===== src/rtl/util_irq_pkg.sv =====
// Shared constants and helpers for the IRQ-to-AXI-Stream block.
// Holds tdata width, maximum line count and drop-counter width.
package util_irq_pkg;

   localparam int TDATA_W = 8;
   localparam int MAX_IRQ = 32;
   localparam int DROP_W  = 16;
   localparam int IDX_W   = 5;
   localparam int CNT_W   = 6;

   // Number of set bits in a line vector.
   function automatic logic [CNT_W-1:0] popcnt(
      input logic [MAX_IRQ-1:0] v
   );
      logic [CNT_W-1:0] cnt;
      logic [MAX_IRQ-1:0] sh;
      cnt = '0;
      sh  = v;
      for (int i = 0; i < MAX_IRQ; i++) begin
         cnt = cnt + {{(CNT_W-1){1'b0}}, sh[0]};
         sh  = sh >> 1;
      end
      return cnt;
   endfunction

endpackage


===== src/rtl/util_irq_rr_arbiter.sv =====
// Round-robin pick of one requesting line plus the last-grant pointer.
// Ports: clk, rst_n, req (request vector), load (commit grant), gnt_valid, gnt_idx.
module util_irq_rr_arbiter
   import util_irq_pkg::*;
#(
   parameter int N = 8
) (
   input  logic             clk,
   input  logic             rst_n,
   input  logic [N-1:0]     req,
   input  logic             load,
   output logic             gnt_valid,
   output logic [IDX_W-1:0] gnt_idx
);

   logic [IDX_W-1:0] ptr;

   // Scan offsets from the far end so the nearest index above the
   // pointer is the last one written, i.e. the winner.
   function automatic logic [IDX_W:0] pick(
      input logic [N-1:0]     r,
      input logic [IDX_W-1:0] p
   );
      logic [IDX_W:0] res;
      logic [N-1:0]   sh;
      int             idx;
      res = '0;
      for (int k = N; k >= 1; k--) begin
         idx = int'(p) + k;
         if (idx >= N) idx = idx - N;
         sh = r >> idx;
         if (sh[0]) res = {1'b1, IDX_W'(idx)};
      end
      return res;
   endfunction

   assign {gnt_valid, gnt_idx} = pick(req, ptr);

   // Starting at the top index makes line 0 the first winner.
   always_ff @(posedge clk or negedge rst_n) begin
      if (!rst_n) begin
         ptr <= IDX_W'(N - 1);
      end else if (load) begin
         ptr <= gnt_idx;
      end
   end

endmodule


===== src/rtl/util_irq_rr2axis.sv =====
// Edge-detects IRQ lines and emits their numbers on an AXI-Stream port.
// Ports: clk, rst_n, irq, irq_mask, m_axis_t{data,valid,ready}, dropped_count, dropped_clr.
module util_irq_rr2axis
   import util_irq_pkg::*;
#(
   parameter int C_NUM_IRQ  = 8,
   parameter int C_IRQ_BASE = 0
) (
   input  logic                 clk,
   input  logic                 rst_n,
   input  logic [C_NUM_IRQ-1:0] irq,
   input  logic [C_NUM_IRQ-1:0] irq_mask,
   output logic [TDATA_W-1:0]   m_axis_tdata,
   output logic                 m_axis_tvalid,
   input  logic                 m_axis_tready,
   output logic [DROP_W-1:0]    dropped_count,
   input  logic                 dropped_clr
);

   logic [C_NUM_IRQ-1:0] irq_last;
   logic [C_NUM_IRQ-1:0] pending;
   logic [C_NUM_IRQ-1:0] rise;
   logic [C_NUM_IRQ-1:0] eligible;
   logic [C_NUM_IRQ-1:0] grant_oh;
   logic [C_NUM_IRQ-1:0] drop_vec;
   logic [C_NUM_IRQ-1:0] pending_nxt;
   logic                 gnt_valid;
   logic [IDX_W-1:0]     gnt_idx;
   logic                 load;
   logic [CNT_W-1:0]     drop_inc;
   logic [DROP_W:0]      drop_sum;

   assign rise     = irq & ~irq_last & ~irq_mask;
   assign eligible = pending & ~irq_mask;
   assign load     = gnt_valid & (~m_axis_tvalid | m_axis_tready);

   util_irq_rr_arbiter #(
      .N (C_NUM_IRQ)
   ) u_arb (
      .clk       (clk),
      .rst_n     (rst_n),
      .req       (eligible),
      .load      (load),
      .gnt_valid (gnt_valid),
      .gnt_idx   (gnt_idx)
   );

   // A new edge on the line being loaded re-arms it rather than
   // counting as a drop.
   always_comb begin
      grant_oh = '0;
      if (load) grant_oh = C_NUM_IRQ'(1) << gnt_idx;
      drop_vec    = rise & pending & ~grant_oh;
      pending_nxt = (pending & ~grant_oh) | rise;
      drop_inc    = popcnt(MAX_IRQ'(drop_vec));
      drop_sum    = {1'b0, dropped_count} + (DROP_W+1)'(drop_inc);
   end

   always_ff @(posedge clk or negedge rst_n) begin
      if (!rst_n) begin
         irq_last <= '0;
         pending  <= '0;
      end else begin
         irq_last <= irq;
         pending  <= pending_nxt;
      end
   end

   always_ff @(posedge clk or negedge rst_n) begin
      if (!rst_n) begin
         m_axis_tvalid <= 1'b0;
         m_axis_tdata  <= '0;
      end else if (load) begin
         m_axis_tvalid <= 1'b1;
         m_axis_tdata  <= TDATA_W'(C_IRQ_BASE) + TDATA_W'(gnt_idx);
      end else if (m_axis_tready) begin
         m_axis_tvalid <= 1'b0;
      end
   end

   always_ff @(posedge clk or negedge rst_n) begin
      if (!rst_n) begin
         dropped_count <= '0;
      end else if (dropped_clr) begin
         dropped_count <= '0;
      end else if (drop_sum[DROP_W]) begin
         dropped_count <= '1;
      end else begin
         dropped_count <= drop_sum[DROP_W-1:0];
      end
   end

endmodule

===== config.mk =====
export PLATFORM = asap7
export DESIGN_NAME = util_irq_rr2axis
export DESIGN_NICKNAME = d
export VERILOG_FILES = /design/src/rtl/util_irq_pkg.sv /design/src/rtl/util_irq_rr_arbiter.sv /design/src/rtl/util_irq_rr2axis.sv
export SDC_FILE = /design/constraint.sdc
export NUM_CORES = 1
export LEC_CHECK = 0
export ABC_CLOCK_PERIOD_IN_PS = 1450
export BUFFER_PORTS_ARGS = -buffer_cell BUFx2_ASAP7_75t_R
export CELL_PAD_IN_SITES_DETAIL_PLACEMENT = 0
export CELL_PAD_IN_SITES_GLOBAL_PLACEMENT = 1
export CORE_ASPECT_RATIO = 1.75
export CORE_MARGIN = 1
export CORE_UTILIZATION = 47
export CORNER = TC
export DETAILED_ROUTE_END_ITERATION = 7
export PLACE_DENSITY_LB_ADDON = 0.1
export SETUP_SLACK_MARGIN = 5.0
export SYNTH_ARGS = -nofsm -noshare
export SYNTH_HDL_FRONTEND = slang
export SYNTH_SLANG_ARGS = --single-unit

===== constraint.sdc =====
# times in ps, capacitances in fF
create_clock -name clk -period 1450 [get_ports clk]
set_input_delay 290 -clock clk [delete_from_list [all_inputs] [get_ports clk]]
set_output_delay 290 -clock clk [all_outputs]
set_load 1 [all_outputs]

==> flow_metrics.tcl, run 1 <==
set metrics [dict create \
    die-area_sq_um 160 \
    grt_max_degree 40 \
    cts-htree-levels 2 \
    status "finished, final reports clean" \
    p_per_area_nw_per_um2 5600 \
    synth-async-reset-ratio_pct 100 \
    stdcell_count 584 \
    placed_cells 576 \
    synth_cells 414 \
    synthTopCellsByArea "DFFASRHQNx1, OA21x2, OR3x1, INVx1, OA211x2" \
    ios 45 \
    min_path_type "reg2reg" \
    worst-setup-path-type "in2reg" \
    hold_viol 0 \
    synth.largest_area_cell "DFFASRHQNx1" \
    start_kind "input port" \
    cts_made_buffers 5 \
    cp_top_family "adder cells" \
    die_w_microns 10.0 \
    cts-root-buf "BUFx4" \
    internal-power_w 0.000165 \
    yosysMostFrequentCell "INVx1" \
    std_cell_rows 51 \
    clock_sinks 39 \
    critPathMaxFanout 13 \
    power_leakage_nw 41.4 \
    detail_route.wl_per_cell_microns 2.17 \
    wl_m2_microns 368 \
    seqPwrFrac_pct 15.7 \
    max_slew_margin_pct 37.4 \
    diodes 0 \
    fin_setup_tns_ps 0 \
    worst_skew_pair.late_latency_ps 57 \
    switching_power_w 0.000168 \
    routed_wl_microns 1270 \
    synth.cell_area_sq_um 52.6 \
    ys_seq_elements 39 \
    min_period_ps 1325 \
    chipHeight_microns 16.0 \
    vias 4079 \
    critical_path.most_common_cell "FAx1" \
    crit_required_ps 1488 \
    switching_share_pct 50.4 \
    nets 507 \
    max_stage_delay_ps 98 \
    worst-path-buf-inv 4 \
    irDropWorstVdd_uv 1680 \
    grt_pass1_wl_microns 1940 \
    slowest_stage "FAx1" \
    grt_pass1_vias 3915 \
    ys_seq_area_share_pct 28.1 \
    fin_skew_ps 4.49 \
    drtIter0Drc 76 \
    slew_viol_final 0 \
    synth_top_area_share_pct 28.1 \
    rsz0062_at_grt "no" \
    yosysWarnings 1 \
    core_area_sq_um 109 \
    track_usage_pct 9.65 \
    port_buffers 39 \
    maxCapViolCount 0 \
    min_period_over_period_pct 91.4 \
    setup_viol 0 \
    fmax_ghz 0.755 \
    drc 0 \
    ctsResizeCount 0 \
    ant_nets 0 \
    tritoncts "done" \
    m3_length_microns 780 \
    gp_congestion 0.662 \
    ys_types 45 \
    area_delta_synth_final_pct 13.0 \
    syn_area_per_cell_sq_um 0.127 \
    start_util_pct 48.1 \
    pwr-share-comb_pct 77.7 \
    dp_hpwl_microns 1040 \
    cts.clk_slew.worst_paths_ps 24 \
    synth_ff_type "DFFASRHQNx1" \
    worstMarginPinSlew_ps 200 \
    dr.pass1.iters 4 \
    crit_path_end_kind "register" \
    cts_hold_buf 0 \
    drive_gt1_share_pct 35.3 \
    clkPwrFrac_pct 6.6 \
    postCtsSetupRepairBufs 0 \
    clock_tree.buffer_depth 2 \
    vias_per_cell 6.98 \
    overflow 0 \
    wl_m4_microns 59 \
    ys_top_cells_by_count "INVx1, DFFASRHQNx1, OR3x1" \
    arrival_ps 1363 \
]
-- final timing paths --
path                                                to                         from  slack, ps  depth (start not counted)
max                        dropped_count[13]$_DFF_PN0_                  irq_mask[6]        125                         27
min reg2reg                m_axis_tdata[2]$_DFFE_PN0P_  m_axis_tdata[2]$_DFFE_PN0P_         60                          1
min                        m_axis_tdata[2]$_DFFE_PN0P_  m_axis_tdata[2]$_DFFE_PN0P_         60                          1
min in group asynchronous         pending[5]$_DFF_PN0_                        rst_n        257                          1
max reg2reg                dropped_count[13]$_DFF_PN0_     u_arb.ptr[1]$_DFFE_PN1P_        182                         26
max in group asynchronous     u_arb.ptr[1]$_DFFE_PN1P_                        rst_n       1098                          1
-- stage by stage --
step                utilization (%)  hold slack, ps  power [W]  instance area, sq um  setup slack, ps
floorplan                         -            56.5   0.000279                  54.4              238
global placement               53.5            60.4   0.000308                  58.5             89.6
detailed placement             53.5            61.0   0.000307                  58.5             72.7
CTS                            54.4            60.3   0.000330                  59.4              130
global route                   54.4            62.1   0.000343                  59.4             89.7
finish                         54.4            59.9   0.000333                  59.4              125
-- worst register-to-register path, stage by stage, from the launching register on --
cell         delay (ps)
DFFASRHQNx1         138
INVx1                82
OR3x1                50
OA211x2              46
AO221x1              35
AO211x2              29
AOI221x1             40
AND3x1               43
AO21x1               30
FAx1                 80
FAx1                 96
INVx1                21
FAx1                 98
FAx1                 40
INVx1                35
MAJx2                39
OA21x2               24
OA22x2               31
NAND2x1              16
FAx1                 25
OR5x1                49
OR4x1                45
OR3x1                34
OR2x2                27
INVx1                44
OR3x1                30
AND3x1               25
-- power groups by stage --
stage,sequential [W],combinational [W],clock (W)
CTS,0.0000523,0.000255,0.0000223
detailed placement,0.0000531,0.000254,0
finish,0.0000522,0.000259,0.0000219
global route,0.0000532,0.000266,0.0000233
floorplan,0.0000443,0.000235,0
global placement,0.0000530,0.000255,0
-- cells in the final DEF, fill, tap and decap left out, types with 3 or more instances in the layout --
cell,count
BUFx4,5
AOI21x1,7
AO21x1,19
OR4x1,7
DFFASRHQNx1,39
AO22x1,7
MAJx2,4
NOR2x1,13
OAI21x1,6
XNOR2x2,12
OR2x2,15
OR3x1,36
INVx1,60
OA211x2,19
AO221x1,9
AND2x2,13
AO211x2,6
NOR3x1,5
XOR2x2,3
TIEHIx1,39
OA22x2,6
OA21x2,34
NAND2x1,23
AOI22x1,6
FAx1,6
BUFx2,39
AND3x1,10
TIELOx1,5
AO32x1,4
-- sequential cells by signal (all words and copies together), names as in the netlist --
register	flops
m_axis_tvalid	1
dropped_count	16
m_axis_tdata	3
pending	8
irq_last	8
u_arb.ptr	3
-- cell type report --
class                      count  area [sq um]
fill                         684          49.9
multi-input combinational    290          33.2
sequential                    39          14.8
tap                          102          2.97
timing repair buffer          40          2.93
inverter                      61          2.70
tie                           44          1.92
clock buffer                   7         0.860
clock inverter                 1        0.0875
-- routing by layer --
metal,vias to the layer above,part of all wire (%),GRT usage (%)
M5,0,4.7,3.64
M7,-,0,0
M6,0,0,0
M3,214,62,24.7
M1,1537,-,-
M4,50,4.7,1.49
M2,2278,29,15.8
-- cells by family after synthesis --
kind of cell               share of synthesized area, %
xor gates and xnor gates                           4.57
buffers and inverters                              8.62
AOI/OAI and AO/OA                                  31.9
adders and majority gates                          3.33
and+or+nand+nor                                    23.3
DFF                                                28.1
other                                             0.166
(Power assumes the default switching activity.)
==> run 2: changes to the inputs <==
--- a/config.mk
+++ b/config.mk
@@ -13,6 +13,7 @@
 export CORE_MARGIN = 1
 export CORE_UTILIZATION = 47
 export CORNER = TC
+export CTS_BUF_LIST = BUFx16f_ASAP7_75t_R
 export DETAILED_ROUTE_END_ITERATION = 7
 export PLACE_DENSITY_LB_ADDON = 0.1
 export SETUP_SLACK_MARGIN = 5.0
==> flow_metrics.tcl, run 2 (synthesized netlist as in run 1, its figures left out) <==
set metrics [dict create \
    drive_gt1_share_pct 35.3 \
    layout_common_cells "INVx1, DFFASRHQNx1, TIEHIx1, BUFx2, OR3x1" \
    die_w_microns 10.0 \
    critical_path.most_common_cell "FAx1" \
    diodes 0 \
    start_util_pct 48.1 \
    overflow 0 \
    crit_required_ps 1470 \
    cts_made_buffers 5 \
    r2r-start "u_arb.ptr[1]$_DFFE_PN1P_" \
    max_stage_delay_ps 97 \
    cts_hold_buf 0 \
    status "finished, final reports clean" \
    fin_setup_tns_ps 0 \
    maxCapViolCount 0 \
    arrival_ps 1365 \
    core_area_sq_um 109 \
    power_leakage_nw 43.0 \
    placed_cells 576 \
    worstMarginPinSlew_ps 200 \
    dp_hpwl_microns 1040 \
    p_per_area_nw_per_um2 5800 \
    crit_path_end_kind "register" \
    worst-setup-path-type "in2reg" \
    nets 507 \
    chipHeight_microns 16.0 \
    grt_pass1_vias 3923 \
    largest_register "dropped_count" \
    clock_sinks 39 \
    wl_m4_microns 60 \
    start_kind "input port" \
    ctsResizeCount 0 \
    grt_pass1_wl_microns 1940 \
    min_delay_worst_endpoint "m_axis_tdata[2]$_DFFE_PN0P_" \
    utilization_pct 55.2 \
    drc 0 \
    r2r.worst_path.cells 26 \
    cts-htree-levels 2 \
    min_path_type "reg2reg" \
    gp_congestion 0.662 \
    irDropWorstVdd_uv 1700 \
    hp-start "m_axis_tdata[2]$_DFFE_PN0P_" \
    cts.clk_slew.worst_paths_ps 12 \
    min_period_ps 1344 \
    vias_per_cell 7.04 \
    reg_top3 "dropped_count: 16 flops, irq_last: 8 flops, pending: 8 flops" \
    cts-root-buf "BUFx16f" \
    track_usage_pct 9.66 \
    slew_viol_final 0 \
    m3_length_microns 777 \
    die-area_sq_um 160 \
    fin_skew_ps 3.12 \
    std_cell_rows 51 \
    max_slew_margin_pct 37.4 \
    r2r_setup_slack_ps 184 \
    hold_viol 0 \
    port_buffers 39 \
    tritoncts "done" \
    vias 4109 \
    postCtsSetupRepairBufs 0 \
    slowest_stage "FAx1" \
    largest_reg_flops 16 \
    area_delta_synth_final_pct 14.7 \
    rr_endpoint "dropped_count[11]$_DFF_PN0_" \
    wl_m2_microns 372 \
    detail_route.wl_per_cell_microns 2.18 \
    setup_viol 0 \
    critPathMaxFanout 13 \
    clock_tree.buffer_depth 2 \
    dr.pass1.iters 4 \
    routed_wl_microns 1270 \
    min_period_over_period_pct 92.7 \
    grt_max_degree 40 \
    rsz0062_at_grt "no" \
    stdcell_count 584 \
    worst_skew_pair.late_latency_ps 41 \
    fmax_ghz 0.744 \
    min_path_cells 1 \
    drtIter0Drc 102 \
    ant_nets 0 \
    ios 45 \
    layout_commonest_cell "INVx1" \
]
run 2: cell types whose count changed in the layout (fill, tap and decap cells not counted), sizes merged:
cell  delta
BUF      -2
INV      +2
run 2: how the worst max path moves through the flow:
stage / startpoint / to / slack (ps) / cells after the start
global route: irq_mask[6] / dropped_count[11]$_DFF_PN0_ / 72 / 27
CTS: irq_mask[6] / dropped_count[11]$_DFF_PN0_ / 111 / 27
floorplan: irq_mask[2] / dropped_count[10]$_DFF_PN0_ / 238 / 27
global placement: irq_mask[6] / dropped_count[11]$_DFF_PN0_ / 90 / 27
finish: irq_mask[6] / dropped_count[11]$_DFF_PN0_ / 106 / 27
detailed placement: irq_mask[6] / dropped_count[13]$_DFF_PN0_ / 73 / 27
run 2: layout make-up:
class	instances	area [sq um]
clock inverter	3	0.204
fill	680	49.0
clock buffer	5	1.60
timing repair buffer	40	2.93
tap	102	2.97
tie	44	1.92
multi-input combinational	290	33.2
inverter	61	2.70
sequential	39	14.8
run 2: critical path: cells and delay by family:
kind | cells | cell delay, ps
fa+ha+maj | 6 | 377
compound gates | 8 | 286
simple gates | 9 | 286
buf+inv | 4 | 120
run 2: metrics by stage:
| step | hold slack, ps | area, sq um | total power (W) | setup slack, ps |
|---|---|---|---|---|
| finish | 59.9 | 60.3 | 0.000349 | 106 |
| global route | 62.6 | 60.3 | 0.000359 | 71.7 |
| CTS | 60.8 | 60.3 | 0.000346 | 111 |
| detailed placement | 61.0 | 58.5 | 0.000307 | 72.7 |
| global placement | 60.4 | 58.5 | 0.000308 | 89.6 |
| floorplan | 56.5 | 54.4 | 0.000279 | 238 |
run 2: metal layers:
metal,share of wire (%),GRT usage (%),vias up
M2,29,15.8,2309
M7,0,0,-
M5,4.7,3.56,0
M4,4.7,1.56,56
M3,61,24.7,207
M1,-,-,1537
M6,0,0,0
run 2: power by group:
part           switching, W  internal, W
Combinational      0.000141     0.000118
Clock             0.0000136    0.0000245
Sequential        0.0000159    0.0000366
Total              0.000171     0.000179
==> run 3: changes to the inputs <==
--- a/config.mk
+++ b/config.mk
@@ -19,4 +19,6 @@
 export SETUP_SLACK_MARGIN = 5.0
 export SYNTH_ARGS = -nofsm -noshare
 export SYNTH_HDL_FRONTEND = slang
+export SYNTH_HIERARCHICAL = 1
+export SYNTH_MINIMUM_KEEP_SIZE = 0
 export SYNTH_SLANG_ARGS = --single-unit
==> constraint.sdc (replaced) <==
# times in ps, capacitances in fF
create_clock -name clk -period 1450 [get_ports clk]
set_input_delay 362.5 -clock clk [delete_from_list [all_inputs] [get_ports clk]]
set_output_delay 362.5 -clock clk [all_outputs]
set_load 1 [all_outputs]
==> flow_metrics.tcl, run 3 <==
set metrics [dict create \
    r2r.worst_path.cells 25 \
    largest_reg_flops 16 \
    chipHeight_microns 15.6 \
    ys_types 46 \
    wl_m2_microns 318 \
    fill_cells 577 \
    ys_seq_elements 41 \
    yosysWarnings 33 \
    worst-setup-path-type "in2reg" \
    rr_endpoint "dropped_count[7]$_DFF_PN0_" \
    port_buffers 41 \
    irDropWorstVdd_uv 1250 \
    utilization_pct 55.9 \
    synth.largest_area_cell "DFFASRHQNx1" \
    min_delay_worst_endpoint "m_axis_tdata[3]$_DFFE_PN0P_" \
    cts_made_buffers 5 \
    drive_gt1_share_pct 31.5 \
    ctsResizeCount 0 \
    setup_viol 0 \
    gp_congestion 0.600 \
    cts-htree-levels 2 \
    synthTopCellsByArea "DFFASRHQNx1, AOI21x1, INVx1, NAND2x1, OR3x1" \
    rsz0062_at_grt "no" \
    nets 481 \
    min_period_over_period_pct 94.4 \
    fmax_ghz 0.731 \
    die-area_sq_um 152 \
    area_delta_synth_final_pct 15.5 \
    ant_nets 0 \
    synthXorXnorAreaFrac_pct 5.54 \
    grt_pass1_vias 3428 \
    arrival_ps 1389 \
    cts.clk_slew.worst_paths_ps 11 \
    synth_fa_ha_area_share_pct 2.62 \
    synth_ff_type "DFFASRHQNx1" \
    min_path_cells 1 \
    tritoncts "done" \
    wl_m4_microns 36 \
    dp_hpwl_microns 838 \
    drc 0 \
    cts_hold_buf 0 \
    r2r-start "u_arb/ptr[0]$_DFFE_PN1P_" \
    yosysMostFrequentCell "INVx1" \
    p_per_area_nw_per_um2 4790 \
    critPathMaxFanout 14 \
    start_util_pct 48.4 \
    ys_seq_area_share_pct 31.4 \
    fin_skew_ps 2.52 \
    detail_route.wl_per_cell_microns 1.83 \
    cts-root-buf "BUFx16f" \
    ios 45 \
    grt_max_degree 42 \
    core_area_sq_um 102 \
    crit_path_end_kind "register" \
    yosys.area_share.simple_pct 26.9 \
    m3_length_microns 615 \
    slew_viol_final 0 \
    postCtsSetupRepairBufs 0 \
    vias_per_cell 6.30 \
    grt_pass1_wl_microns 1640 \
    worstMarginPinSlew_ps 196 \
    synth_top_area_share_pct 31.4 \
    status "finished, final reports clean" \
    layout_common_cells "INVx1, DFFASRHQNx1, TIEHIx1, BUFx2, NAND2x1" \
    diodes 0 \
    vias 3495 \
    power_leakage_nw 39.7 \
    syn_area_per_cell_sq_um 0.129 \
    start_kind "input port" \
    ys_top_cells_by_count "INVx1, DFFASRHQNx1, NAND2x1" \
    routed_wl_microns 1020 \
    layout_commonest_cell "INVx1" \
    overflow 0 \
    largest_register "dropped_count" \
    synth_cells 383 \
    max_slew_margin_pct 38.9 \
    worst_skew_pair.late_latency_ps 41 \
    maxCapViolCount 0 \
    synth.cell_area_sq_um 49.4 \
    synth_comb_area_leader "simple AND/OR/NAND/NOR gates" \
    clock_sinks 41 \
    crit_required_ps 1471 \
    clock_tree.buffer_depth 2 \
    hp-start "m_axis_tdata[3]$_DFFE_PN0P_" \
    die_w_microns 9.75 \
    min_path_type "reg2reg" \
    synth-async-reset-ratio_pct 100 \
    min_period_ps 1369 \
    std_cell_rows 49 \
    hold_ws_ps 58.6 \
    drtIter0Drc 81 \
    r2r_setup_slack_ps 221 \
    hold_viol 0 \
    track_usage_pct 8.50 \
    dr.pass1.iters 4 \
    reg_top3 "dropped_count: 16 flops, irq_last: 8 flops, pending: 8 flops" \
    fin_setup_tns_ps 0 \
    synth_compound_area_share_pct 24.0 \
]
## run 3: cell count changes after synthesis, sizes merged, moves of 7 or more
cell | before | now
AND3 | 10 | 18
NOR2 | 14 | 24
AOI21 | 7 | 24
AO21 | 20 | 13
OA21 | 34 | 6
OR3 | 37 | 26
## run 3: worst max-delay path by stage
stage | cells past startpoint | from | slack, ps | to
4_1_cts | 27 | irq_mask[7] | 87 | dropped_count[7]$_DFF_PN0_
2_1_floorplan | 27 | irq_mask[4] | 151 | dropped_count[7]$_DFF_PN0_
5_1_grt | 27 | irq_mask[7] | 35 | dropped_count[7]$_DFF_PN0_
6_report | 27 | irq_mask[4] | 81 | dropped_count[7]$_DFF_PN0_
3_5_place_dp | 27 | irq_mask[7] | 47 | dropped_count[7]$_DFF_PN0_
3_3_place_gp | 27 | irq_mask[7] | 67 | dropped_count[7]$_DFF_PN0_
## run 3: layout make-up
type | count | area [sq um] | area share (%)
tie cells | 46 | 2.01 | 3.52
clock inverters | 3 | 0.175 | 0.306
well taps | 98 | 2.86 | 5.01
flip-flops and latches | 41 | 15.5 | 27.2
inverters | 60 | 2.64 | 4.62
clock buffers | 5 | 1.60 | 2.81
multi-input cells | 260 | 29.2 | 51.1
repair buffers | 42 | 3.08 | 5.39
## run 3: stage by stage
stage | instances | worst slack (ps) | area, sq um | power, W
detailed placement | 547 | 46.7 | 55.3 | 0.000236
CTS | 555 | 86.6 | 57.1 | 0.000274
floorplan | 425 | 151 | 51.3 | 0.000218
global placement | 547 | 66.8 | 55.3 | 0.000235
finish | 555 | 81.4 | 57.1 | 0.000274
global route | 555 | 35.0 | 57.1 | 0.000285
## run 3: kinds of logic (layout without fill, tap and decap cells)
group,Yosys count,in the layout
AO/OA/AOI/OAI,93,93
XOR/XNOR,17,17
adder cells (fa/ha/maj),7,7
buffers and inverters,78,110
flip-flops,41,41
other,4,46
AND/OR/NAND/NOR,143,143
## run 3: worst max-delay path: stages
cell and delay (ps):
BUFx2 18, NOR2x1 18, NAND2x1 13, OA211x2 44, OR3x1 42, OA211x2 48, OAI21x1 14, AND4x1 31
OA211x2 30, NOR2x1 20, OR3x1 38, NOR2x1 21, AOI21x1 18, NAND2x1 22, FAx1 91, FAx1 91
INVx1 21, FAx1 95, FAx1 37, INVx1 35, FAx1 49, INVx1 16, AO221x1 37, AO21x2 31
OR4x2 75, NAND3x2 33, AND3x2 31
## run 3: per-layer routing
metal	up-vias	part of all wire, %	global-route usage [%]
M3	136	61	21.1
M6	0	0	0
M4	45	3.5	1.48
M7	-	0	0
M2	1946	31	14.7
M5	0	4.4	3.28
M1	1368	-	-
## run 3: report_power, final
part | leakage [nW] | internal, W | switching, W | total (W)
Combinational | 29.9 | 0.0000855 | 0.000102 | 0.000188
Sequential | 7.02 | 0.0000378 | 0.0000101 | 0.0000479
Clock | 2.71 | 0.0000243 | 0.0000137 | 0.0000380
Total | 39.7 | 0.000148 | 0.000126 | 0.000274
